===== src/rtl/jzjpcc_rd_write_arbiter.sv =====
// Shares the register file write port between the writeback stage (always wins, zero latency)
// and a buffered auxiliary requester that drains into idle writeback slots.
module jzjpcc_rd_write_arbiter #(
    parameter int AUX_DEPTH    = 2,
    parameter int STARVE_LIMIT = 8
) (
    input  logic                           clk_i,
    input  logic                           rst_ni,
    input  logic [4:0]                     wbRdAddr_i,
    input  logic [31:0]                    wbRd_i,
    input  logic                           wbWriteEnable_i,
    input  logic                           auxValid_i,
    output logic                           auxReady_o,
    input  logic [4:0]                     auxRdAddr_i,
    input  logic [31:0]                    auxRd_i,
    output logic [4:0]                     rdAddr_o,
    output logic [31:0]                    rd_o,
    output logic                           rdWriteEnable_o,
    output logic                           stallRequest_o,
    input  logic [4:0]                     rs1Addr_i,
    input  logic [4:0]                     rs2Addr_i,
    output logic                           rs1Pending_o,
    output logic                           rs2Pending_o,
    output logic [$clog2(AUX_DEPTH+1)-1:0] auxCount_o
);

    localparam int PTR_W    = $clog2(AUX_DEPTH);
    localparam int CNT_W    = $clog2(AUX_DEPTH + 1);
    localparam int STARVE_W = $clog2(STARVE_LIMIT + 1);

    logic [4:0]          fifoAddr_q [AUX_DEPTH];
    logic [31:0]         fifoData_q [AUX_DEPTH];
    logic [PTR_W-1:0]    rdPtr_q, rdPtr_d;
    logic [PTR_W-1:0]    wrPtr_q, wrPtr_d;
    logic [CNT_W-1:0]    count_q, count_d;
    logic [STARVE_W-1:0] starve_q, starve_d;
    logic                stallRequest_q, stallRequest_d;

    logic                slotBusy;
    logic                fifoEmpty;
    logic                fifoFull;
    logic                pop;
    logic                push;
    logic                blocked;
    logic [AUX_DEPTH-1:0] entryValid;
    logic [PTR_W-1:0]    entryOffset;

    // auxReady depends only on registered occupancy (and reset), never on auxValid.
    always_comb begin
        slotBusy   = wbWriteEnable_i && (wbRdAddr_i != 5'd0);
        fifoEmpty  = (count_q == '0);
        fifoFull   = (count_q == CNT_W'(AUX_DEPTH));
        pop        = !slotBusy && !fifoEmpty;
        blocked    = slotBusy && !fifoEmpty;
        auxReady_o = rst_ni && !fifoFull;
        push       = auxValid_i && auxReady_o && (auxRdAddr_i != 5'd0);
    end

    always_comb begin
        rdWriteEnable_o = rst_ni && (slotBusy || !fifoEmpty);
        rdAddr_o        = slotBusy ? wbRdAddr_i : fifoAddr_q[rdPtr_q];
        rd_o            = slotBusy ? wbRd_i     : fifoData_q[rdPtr_q];
        stallRequest_o  = stallRequest_q;
        auxCount_o      = count_q;
    end

    always_comb begin
        rdPtr_d = pop  ? rdPtr_q + PTR_W'(1) : rdPtr_q;
        wrPtr_d = push ? wrPtr_q + PTR_W'(1) : wrPtr_q;
        count_d = count_q + CNT_W'(push) - CNT_W'(pop);

        starve_d = starve_q;
        if (pop || fifoEmpty) begin
            starve_d = '0;
        end else if (starve_q != STARVE_W'(STARVE_LIMIT - 1)) begin
            starve_d = starve_q + STARVE_W'(1);
        end

        // Once raised, the bubble request is held until the head entry actually drains.
        stallRequest_d = stallRequest_q;
        if (pop) begin
            stallRequest_d = 1'b0;
        end else if (blocked && (starve_q == STARVE_W'(STARVE_LIMIT - 1))) begin
            stallRequest_d = 1'b1;
        end
    end

    // An entry is live when its distance from the head (modulo depth) is below the occupancy.
    always_comb begin
        entryValid   = '0;
        entryOffset  = '0;
        rs1Pending_o = 1'b0;
        rs2Pending_o = 1'b0;
        for (int i = 0; i < AUX_DEPTH; i++) begin
            entryOffset   = PTR_W'(i) - rdPtr_q;
            entryValid[i] = (CNT_W'(entryOffset) < count_q);
            if (entryValid[i] && (rs1Addr_i != 5'd0) && (fifoAddr_q[i] == rs1Addr_i)) begin
                rs1Pending_o = 1'b1;
            end
            if (entryValid[i] && (rs2Addr_i != 5'd0) && (fifoAddr_q[i] == rs2Addr_i)) begin
                rs2Pending_o = 1'b1;
            end
        end
    end

    always_ff @(posedge clk_i or negedge rst_ni) begin
        if (!rst_ni) begin
            rdPtr_q        <= '0;
            wrPtr_q        <= '0;
            count_q        <= '0;
            starve_q       <= '0;
            stallRequest_q <= 1'b0;
        end else begin
            rdPtr_q        <= rdPtr_d;
            wrPtr_q        <= wrPtr_d;
            count_q        <= count_d;
            starve_q       <= starve_d;
            stallRequest_q <= stallRequest_d;
        end
    end

    always_ff @(posedge clk_i) begin
        if (push) begin
            fifoAddr_q[wrPtr_q] <= auxRdAddr_i;
            fifoData_q[wrPtr_q] <= auxRd_i;
        end
    end

endmodule


===== config.mk =====
export PLATFORM = ihp-sg13g2
export DESIGN_NAME = jzjpcc_rd_write_arbiter
export DESIGN_NICKNAME = d
export VERILOG_FILES = /design/src/rtl/jzjpcc_rd_write_arbiter.sv
export SDC_FILE = /design/constraint.sdc
export NUM_CORES = 1
export LEC_CHECK = 0
export ABC_AREA = 1
export CAP_MARGIN = 20
export CORE_ASPECT_RATIO = 1.25
export CORE_MARGIN = 24
export CORE_UTILIZATION = 62
export CTS_BUF_LIST = sg13g2_buf_8
export DETAILED_ROUTE_END_ITERATION = 16
export DONT_BUFFER_PORTS = 1
export PLACE_DENSITY_LB_ADDON = 0.12
export SETUP_SLACK_MARGIN = 0.15
export SLEW_MARGIN = 40
export SYNTH_ARGS = -nofsm -noshare
export SYNTH_HDL_FRONTEND = slang
export SYNTH_SLANG_ARGS = --single-unit

===== constraint.sdc =====
create_clock -name clk_i -period 2.1 [get_ports clk_i]
set_input_delay 0.315 -clock clk_i [delete_from_list [all_inputs] [get_ports clk_i]]
set_output_delay 0.315 -clock clk_i [all_outputs]
set_load 0.02 [all_outputs]

==> metrics.md, run 1 <==
| Metric | Value |
|---|---|
| Status | `complete, but fails checks` |
| Failing checks | `fanout limit` |
| Sequential area share after synthesis | `49.1%` |
| Antenna violations before repair | `0` |
| Crit path max-delay cell type | `dfrbpq_1` |
| Min cycle time layout | `1.66 ns` |
| H-tree depth | `4` |
| Critical Path, Cell by Cell | `inv_1, buf_1, buf_2, buf_1, nand2b_1, o21ai_1, a21oi_1` |
| Top-Level Pins | `132` |
| Die W | `151 um` |
| Final Max Slew Viols | `0` |
| Vias in the first global route | `3687` |
| Crit path launch | `rdPtr_q` |
| CTS hold repair buffers | `0` |
| Maximum vdd drop | `9.73 mV` |
| Unique masters post-synth | `27` |
| R2r startpoint | `auxCount_o[0]` |
| Initial Utilization | `64.3%` |
| CP delay by family, top | `buffers and inverters` |
| Clk sink count | `83` |
| Worst path required time | `1.78 ns` |
| Worst setup path class | `flop to output pin` |
| Hold Violations, Final | `0` |
| Stages on the worst setup path | `7` |
| WL Metal2 | `8660 um` |
| Core Util, Final | `70.9%` |
| Worst-case reg-to-reg path depth | `9` |
| Ant. Diodes | `0` |
| Clock tree from TritonCTS | `done` |
| Max-fanout violation count | `1` |
| Setup bufs post-CTS | `0` |
| WP data arrival | `1.34 ns` |
| FMAX | `603 MHz` |
| PD cells | `662 nW/um^2` |
| Clock Latency Late Sink | `0.22 ns` |
| Slew @ Worst Pin | `0.278 ns` |
| Max cap viols | `0` |
| CP endpoint kind | `output pin` |
| Synth-to-Final Area Change | `10.2%` |
| Gate Count Post-Synth | `555` |
| Routed Metal3 length | `6440 um` |
| Number of synthesized register bits | `83` |
| Core area | `12900 um^2` |
| Placement row count | `33` |
| Nets@finish | `750` |
| DIE HEIGHT | `177 um` |
| Post-CTS Resized | `0` |
| # Taps | `0` |
| Crit-path max FO | `8` |
| First-pass GRT wire length | `23800 um` |
| Port bufs | `0` |
| Cell mode on critical path | `buf_1` |
| Worst min-delay path class | `primary input to asynchronous set/reset pin` |
| Longest Clk Path Bufs | `2` |
| Layout cell share with drive strength beyond 1 | `4.46%` |
| Setup TNS | `0 ns` |
| RSZ-0062 raised after global routing | `false` |
| Drt total wl | `15500 um` |
| Slew Limit Headroom | `88.9%` |
| Clk root buf | `buf_8` |
| Critical path startpoint category | `flop` |
| Fin worst setup slack | `0.440 ns` |
| Place WS | `0.499 ns` |
| Largest net degree at the start of global routing | `17` |
| Highest routed metal layer | `Metal4` |
| CP max stage delay | `0.20 ns` |
| Die footprint | `26800 um^2` |
| Mapped Area | `8280 um^2` |
| 1st-iter DRT viols | `209` |
| Placer Congestion | `0.574` |
| Clock-pin slew on the worst setup and hold paths | `0.03 ns` |
| Final worst path period share | `79.0%` |
| Metal4 WL | `368 um` |
| Num CTS Buffers | `17` |
| Vias per cell | `5.39` |
| Hpwl dp | `12700 um` |
| Drt wl/cell | `23.0 um` |
| Leakage power total | `271 nW` |
| Layout Skew | `0.00402 ns` |
| CP bufs+invs | `4` |
| Drt first pass iters | `4` |
| Final ANT Viol Nets | `0` |
| Final total power | `6.04 mW` |
| Total global routing overflow | `0` |
| Syn Area/Cell | `14.9 um^2` |
| DR DRC count | `0` |
| Final setup vio count | `0` |
| Vias | `3628` |
| All-layer global routing usage | `7.75%` |
| Synth warn | `1` |
## area by class of cell
class | count | area (um^2)
tie cells | 74 | 537
fillers | 668 | 3750
flip-flops and latches | 83 | 4070
repair buffers | 48 | 354
inverters | 57 | 321
clock buffers | 17 | 401
clock inverters | 13 | 70.8
multi-input cells | 381 | 3380
## Yosys cell counts
master | number | area [um^2]
nand2b_2 | 1 | 14.5
nand2b_1 | 36 | 327
xor2_1 | 5 | 72.6
inv_4 | 2 | 21.8
inv_1 | 55 | 299
nand3_1 | 6 | 54.4
a21oi_1 | 43 | 390
nand2_1 | 92 | 668
buf_8 | 16 | 377
nor2b_1 | 2 | 18.1
nor3_1 | 5 | 45.4
xnor2_1 | 11 | 160
nor4_1 | 1 | 10.9
buf_2 | 6 | 54.4
nor2_1 | 45 | 327
a21o_1 | 1 | 12.7
mux2_1 | 3 | 54.4
o21ai_1 | 115 | 1040
nand2_2 | 5 | 54.4
nor3_2 | 1 | 16.3
dfrbpq_1 | 83 | 4070
buf_1 | 11 | 79.8
a22oi_1 | 2 | 21.7
tiehi | 1 | 7.26
nor2_2 | 1 | 10.9
a221oi_1 | 3 | 43.5
nand4_1 | 3 | 32.7
## sequential cells by signal, summed over array words and instances (netlist names)
register,cells
rdPtr_q,1
wrPtr_q,1
stallRequest_o,1
auxCount_o,2
fifoData_q,64
fifoAddr_q,10
starve_q,4
## power by group
part | internal (mW) | switching, mW
Clock | 0.607 | 0.408
Sequential | 3.11 | 0.298
Combinational | 0.621 | 1.00
Total | 4.33 | 1.71
## cell usage in the layout (no fill, tap or decap), types with 17 or more instances in the layout
cell type,count
inv_1,68
nand2b_1,36
tiehi,74
o21ai_1,115
buf_8,17
a21oi_1,43
buf_1,45
dfrbpq_1,83
nand2_1,92
nor2_1,45
## cells by family after synthesis
logic type / after synthesis / share of synthesized area (%)
compound gates: 164 / 18.2
xor+xnor: 16 / 2.80
buf+inv: 90 / 10.1
flops: 83 / 49.1
mux: 3 / 0.657
other cells: 1 / 0.0876
simple gates: 198 / 19.1
## layer usage
layer,up-vias,GRT usage (%)
Metal1,2020,-
Metal2,1553,20.0
Metal3,55,11.8
Metal4,0,0.238
Metal5,-,0
## through the flow
step	cells	cell area (um^2)	hold slack (ns)
2_1_floorplan	628	8810	0.259
3_3_place_gp	643	8650	0.273
3_5_place_dp	643	8650	0.279
4_1_cts	673	9130	0.179
5_1_grt	673	9130	0.157
6_report	673	9130	0.185
## path summary, 6_finish.rpt
path | to | slack (ns)
setup / recovery | rd_o[8] | 0.44
min in group clk_i | fifoData_q[0][29] | 0.22
hold / removal | starve_q[2] | 0.18
max in group asynchronous | rdPtr_q | 1.89
setup reg to reg | fifoData_q[1][22] | 0.62
hold reg to reg | fifoData_q[0][2] | 0.28
Note: power is estimated with default switching activity, not from simulation.
==> run 2: changes to the inputs <==
Clock period 2.1 ns to 1.6 ns, I/O delays scaled along.
==> metrics.md, run 2 (synthesized netlist as in run 1, its figures left out) <==
| Metric | Value |
|---|---|
| Placement row count | `33 (unchanged)` |
| Num CTS Buffers | `17 (unchanged)` |
| DP Area | `8850 um^2 (+2.2%)` |
| Net Sw Frac | `28.4% (+0.094 points)` |
| Longest Clk Path Bufs | `2 (unchanged)` |
| Initial Utilization | `64.3% (unchanged)` |
| NetSw | `2.29 mW (+34%)` |
| Vias | `3782 (+4.2%)` |
| Vias per cell | `5.47 (+1.4%)` |
| Drt total wl | `15900 um (+3.0%)` |
| Hold WS | `0.112 ns (-0.0725 ns)` |
| Hpwl dp | `13200 um (+3.8%)` |
| Final setup vio count | `0 (unchanged)` |
| Sequential Power Share | `55.0% (-1.3 points)` |
| Die W | `151 um (unchanged)` |
| Final worst path period share | `84.6%` |
| # Taps | `0 (unchanged)` |
| Area occupied by multi-input gates | `3440 um^2 (+1.9%)` |
| Total global routing overflow | `0 (unchanged)` |
| Most frequent cells in the layout | `115 x o21ai_1, 92 x nand2_1, 83 x dfrbpq_1` |
| WP data arrival | `1.11 ns (-0.23 ns)` |
| First-pass GRT wire length | `25000 um (+5.1%)` |
| DIE HEIGHT | `177 um (unchanged)` |
| Vias in the first global route | `3908 (+6.0%)` |
| Min cycle time layout | `1.35 ns` |
| Commonest non-fill, non-tap cell in the layout | `o21ai_1` |
| Gate power share | `28.5% (+1.6 points)` |
| Critical path startpoint category | `flop` |
| Status | `complete, but fails checks` |
| Slew Limit Headroom | `89.6% (+0.67 points)` |
| Hold Violations, Final | `0 (unchanged)` |
| Clock tree from TritonCTS | `done` |
| Layout Skew | `0.00566 ns (+0.00164 ns)` |
| Failing checks | `fanout limit` |
| Antenna violations before repair | `0 (unchanged)` |
| Finished Cell Area | `9400 um^2 (+3.0%)` |
| CTS hold repair buffers | `0 (unchanged)` |
| PD cells | `859 nW/um^2 (+30%)` |
| 1st-iter DRT viols | `180 (-14%)` |
| Reg with most FFs | `fifoData_q` |
| Final Max Slew Viols | `0 (unchanged)` |
| Final total power | `8.08 mW (+34%)` |
| Die footprint | `26800 um^2 (unchanged)` |
| Leakage power total | `263 nW (-2.9%)` |
| Synth-to-Final Area Change | `13.5%` |
| Largest net degree at the start of global routing | `17 (unchanged)` |
| Drt first pass iters | `4 (unchanged)` |
| DR DRC count | `0 (unchanged)` |
| Clock power share | `16.5% (-0.3 points)` |
| Setup bufs post-CTS | `0 (unchanged)` |
| Top-Level Pins | `132 (unchanged)` |
| Seq. cell area | `4070 um^2 (unchanged)` |
| RSZ-0062 raised after global routing | `true` |
| Drt wl/cell | `23.0 um (+0.18%)` |
| Clock-pin slew on the worst setup and hold paths | `0.03 ns (about the same)` |
| Crit path max-delay cell type | `dfrbpq_1` |
| Clock Latency Late Sink | `0.22 ns (about the same)` |
| Setup TNS | `0 ns (unchanged)` |
| Maximum vdd drop | `10.8 mV (+12%)` |
| Core area | `12900 um^2 (unchanged)` |
| Layout cell share with drive strength beyond 1 | `8.96% (+4.5 points)` |
| Critical Path, Cell by Cell | `inv_2, buf_2, buf_1, nand2b_1, o21ai_1, a21oi_1` |
| Worst setup path class | `flop to output pin` |
| Slew @ Worst Pin | `0.261 ns (-0.0168 ns)` |
| H-tree depth | `4 (unchanged)` |
| Clk root buf | `buf_8` |
| Final ANT Viol Nets | `0 (unchanged)` |
| CP endpoint kind | `output pin` |
| Largest register FFs | `64 (unchanged)` |
| Placer Congestion | `0.568 (-1.1%)` |
| Max-fanout violation count | `1 (unchanged)` |
| Worst min-delay path class | `primary input to asynchronous set/reset pin` |
| CP max stage delay | `0.22 ns (+0.02 ns)` |
| Nets@finish | `769 (+2.5%)` |
| Worst path required time | `1.36 ns (-0.42 ns)` |
| All-layer global routing usage | `8.16% (+0.41 points)` |
| Ant. Diodes | `0 (unchanged)` |
| Max cap viols | `0 (unchanged)` |
| Clk sink count | `83 (unchanged)` |
| Fill cell count | `627 (-6.1%)` |
| Port bufs | `0 (unchanged)` |
| Cell internal pwr | `5.79 mW (+33%)` |
| FMAX | `739 MHz` |
| Biggest regs | `fifoData_q: 64 flops, fifoAddr_q: 10 flops, starve_q: 4 flops` |
| Crit-path max FO | `8 (unchanged)` |
-- run 2: cell type report --
type	count	share of cell area [%]
flip-flops and latches	83	43.3
repair buffers	67	5.96
clock inverters	13	0.753
multi-input cells	381	36.6
inverters	57	3.44
tie cells	74	5.71
clock buffers	17	4.27
-- run 2: worst max-delay path: cells and delay by family, from the launching register on --
| family | cells | cell delay [ns] |
|---|---|---|
| AOI/OAI and AO/OA | 2 | 0.29 |
| buffers and inverters | 3 | 0.34 |
| DFF | 1 | 0.22 |
| and+or+nand+nor | 1 | 0.05 |
-- run 2: power groups by stage --
stage	clock (mW)	combinational, mW	sequential [mW]
6_report	1.33	2.30	4.44
5_1_grt	1.45	2.61	4.51
4_1_cts	1.36	2.30	4.44
3_5_place_dp	0	2.23	4.47
3_3_place_gp	0	2.17	4.44
2_1_floorplan	0	1.85	4.36
-- run 2: final timing paths --
path                                        start                 to  slack [ns]  depth (start not counted)
worst max-delay path                      rdPtr_q           rd_o[14]        0.25                          6
worst min-delay path                       rst_ni      auxCount_o[1]        0.11                          0
worst max register to register      auxCount_o[1]  fifoData_q[1][26]        0.31                          9
worst min register to register  fifoData_q[0][19]  fifoData_q[0][19]        0.29                          2
max in group asynchronous                  rst_ni            rdPtr_q        1.46                          0
min in group clk_i                    auxRd_i[14]  fifoData_q[0][14]        0.14                          2
-- run 2: metrics by stage --
stage / util [%] / setup WS (ns) / cells
floorplan: - / 0.458 / 628
global placement: 68.7 / 0.279 / 662
detailed placement: 68.7 / 0.250 / 662
CTS: 72.9 / 0.186 / 692
global route: 73.0 / 0.132 / 692
finish: 73.0 / 0.246 / 692
-- run 2: repair_timing --
item,CTS,global route
cloned,0,0
setup endpoints to repair,20,19
resized for setup,14,7
-- run 2: per-layer routing --
| layer | wire (um) | up-vias | track usage, % |
|---|---|---|---|
| Metal1 | - | 2062 | - |
| Metal2 | 8800 | 1638 | 21.0 |
| Metal3 | 6630 | 82 | 12.5 |
| Metal4 | 501 | 0 | 0.238 |
| Metal5 | 0 | - | 0 |
==> run 3: changes to the inputs <==
Settings changed: ABC_AREA 1 to 0.
Clock period 1.6 ns to 1.3 ns, I/O delays scaled along.
==> metrics.md, run 3 <==
| Metric | Value |
|---|---|
| Drt first pass iters | `4 (unchanged)` |
| CP endpoint kind | `output pin` |
| Syn Area/Cell | `19.3 um^2 (+29%)` |
| WP data arrival | `1.07 ns (-0.04 ns)` |
| Vias per cell | `5.62 (+2.8%)` |
| Number of synthesized register bits | `83 (unchanged)` |
| R2r startpoint | `auxCount_o[0]` |
| Placer Congestion | `0.523 (-7.9%)` |
| # Taps | `0 (unchanged)` |
| FMAX | `790 MHz` |
| Longest Clk Path Bufs | `2 (unchanged)` |
| Die W | `150 um (-0.81%)` |
| Ant. Diodes | `0 (unchanged)` |
| Crit path launch | `rdPtr_q` |
| Total global routing overflow | `0 (unchanged)` |
| Core area | `12700 um^2 (-1.4%)` |
| Most frequent cells in the layout | `74 x tiehi, 72 x dfrbpq_1, 67 x mux2_1` |
| First-pass GRT wire length | `24200 um (-3.1%)` |
| Synth warn | `1 (unchanged)` |
| Status | `complete, but fails checks` |
| Clock-pin slew on the worst setup and hold paths | `0.03 ns (about the same)` |
| Clk sink count | `83 (unchanged)` |
| Slew Limit Headroom | `88.8% (-0.76 points)` |
| Slew @ Worst Pin | `0.280 ns (+0.0190 ns)` |
| Place WS | `0.0156 ns (-0.234 ns)` |
| DIE HEIGHT | `176 um (-0.87%)` |
| Die footprint | `26400 um^2 (-1.7%)` |
| All-layer global routing usage | `8.46% (+0.30 points)` |
| Max-fanout violation count | `1 (unchanged)` |
| Setup TNS | `0 ns (unchanged)` |
| Layout cell share with drive strength beyond 1 | `26.3% (+17 points)` |
| Vias | `3359 (-11%)` |
| Largest register FFs | `64 (unchanged)` |
| Top cells by instance count after synthesis | `83 x dfrbpq_1, 67 x mux2_1, 43 x a21oi_1` |
| Clock Latency Late Sink | `0.23 ns (about the same)` |
| Biggest regs | `fifoData_q: 64 flops, fifoAddr_q: 10 flops, starve_q: 4 flops` |
| Leakage power total | `242 nW (-8.2%)` |
| Drt total wl | `17200 um (+7.9%)` |
| Prevailing post-synth register cell | `dfrbpq_1` |
| RR Endpoint | `fifoAddr_q[0][4]` |
| Final ANT Viol Nets | `0 (unchanged)` |
| Reg2Reg Setup Slack | `0.15 ns (-0.16 ns)` |
| Largest net degree at the start of global routing | `17 (unchanged)` |
| 1st-iter DRT viols | `179 (-0.56%)` |
| CP Capture Point | `rdAddr_o[0]` |
| Worst-case reg-to-reg path depth | `9 (unchanged)` |
| Mapped Area | `8090 um^2 (-2.4%)` |
| Initial Utilization | `63.7% (-0.63 points)` |
| Final total power | `11.2 mW (+39%)` |
| Worst setup path class | `flop to output pin` |
| Clock tree from TritonCTS | `done` |
| Vias in the first global route | `3383 (-13%)` |
| Min cycle time layout | `1.27 ns` |
| Hold Violations, Final | `0 (unchanged)` |
| Hpwl dp | `13000 um (-1.7%)` |
| Most common cell in the netlist | `dfrbpq_1` |
| Unique masters post-synth | `31 (+15%)` |
| Crit-path max FO | `6 (-2)` |
| Fin worst setup slack | `0.0338 ns (-0.212 ns)` |
| Drt wl/cell | `28.7 um (+25%)` |
| Antenna violations before repair | `0 (unchanged)` |
| Worst path required time | `1.11 ns (-0.25 ns)` |
| PD cells | `1100 nW/um^2 (+28%)` |
| Reg with most FFs | `fifoData_q` |
| Commonest non-fill, non-tap cell in the layout | `tiehi` |
| DR DRC count | `0 (unchanged)` |
| Largest area contributor in the netlist | `dfrbpq_1` |
| Layout Skew | `0.00911 ns (+0.00345 ns)` |
| H-tree depth | `4 (unchanged)` |
| Num CTS Buffers | `17 (unchanged)` |
| Ranking of synthesized cells by area | `dfrbpq_1 50%, mux2_1 15%, a21oi_1 4.8%` |
| Critical path startpoint category | `flop` |
| Sequential area share after synthesis | `50.3% (+1.2 points)` |
| Top-Level Pins | `132 (unchanged)` |
| Synth-to-Final Area Change | `26.4%` |
| Final Max Slew Viols | `0 (unchanged)` |
| Port bufs | `0 (unchanged)` |
| Worst min-delay path class | `primary input to asynchronous set/reset pin` |
| Failing checks | `fanout limit` |
| Post-synth top area share | `50.3% (+1.2 points)` |
| Clk root buf | `buf_8` |
| Fill cell count | `480 (-23%)` |
| Gate Count Post-Synth | `419 (-25%)` |
| Final setup vio count | `0 (unchanged)` |
| Nets@finish | `675 (-12%)` |
| RSZ-0062 raised after global routing | `true` |
| Final worst path period share | `97.4%` |
| Placement row count | `33 (unchanged)` |
| Max cap viols | `0 (unchanged)` |
| Maximum vdd drop | `21.5 mV (+98%)` |
## run 3: worst min-delay path by stage
stage | startpoint | endpoint | slack (ns)
3_3_place_gp | starve_q[2] | starve_q[2] | 0.28
5_1_grt | rst_ni | stallRequest_o | 0.04
2_1_floorplan | wrPtr_q | wrPtr_q | 0.27
3_5_place_dp | wrPtr_q | wrPtr_q | 0.29
4_1_cts | rst_ni | starve_q[3] | 0.06
6_report | rst_ni | starve_q[3] | 0.06
## run 3: stage by stage
stage	instances	utilization (%)	cell area (um^2)	hold slack [ns]
2_1_floorplan	492	-	8620	0.268
3_3_place_gp	546	70.1	8900	0.283
3_5_place_dp	546	70.1	8900	0.288
4_1_cts	586	78.1	9920	0.0608
5_1_grt	598	80.5	10200	0.0407
6_report	598	80.5	10200	0.0641
## run 3: layout make-up
cell class	instances	area [um^2]	area share (%)
Multi-Input combinational cell	301	3680	36.0
Clock inverter	13	70.8	0.692
Inverter	9	54.4	0.532
Tie cell	74	537	5.25
Clock buffer	17	401	3.92
Timing Repair Buffer	101	1390	13.6
Sequential cell	83	4090	40.0
## run 3: routing by layer
metal / vias to the layer above / GRT usage (%) / part of all wire, % / wire length (um)
Metal1: 1778 / - / - / -
Metal2: 1504 / 22.4 / 57 / 9860
Metal3: 77 / 12.2 / 39 / 6710
Metal4: 0 / 0.326 / 3.5 / 609
Metal5: - / 0 / 0 / 0
## run 3: kinds of logic after synthesis
kind of cell | share of synthesized area, %
flops | 50.3
buf+inv | 6.30
mux | 16.8
other cells | 0.0897
compound gates | 9.96
simple gates | 12.7
xor+xnor | 3.95
## run 3: report_power, final
group / switching [mW] / internal, mW
Sequential: 0.543 / 5.12
Clock: 0.688 / 0.982
Combinational: 1.59 / 2.31
Total: 2.82 / 8.42
## run 3: timing repair
item                                    in CTS  in global routing
gates resized for setup                     79                 39
hold buffers                                 0                  0
pin swaps                                   20                 19
setup buffers                               10                 12
endpoints found under the setup margin      72                 85
## run 3: worst max-delay path: stages, from the launching register on
cell	delay, ns
dfrbpq_2	0.23
buf_8	0.10
buf_8	0.08
buf_2	0.09
nor2b_2	0.08
a21oi_1	0.05
o21ai_1	0.10
buf_2	0.12
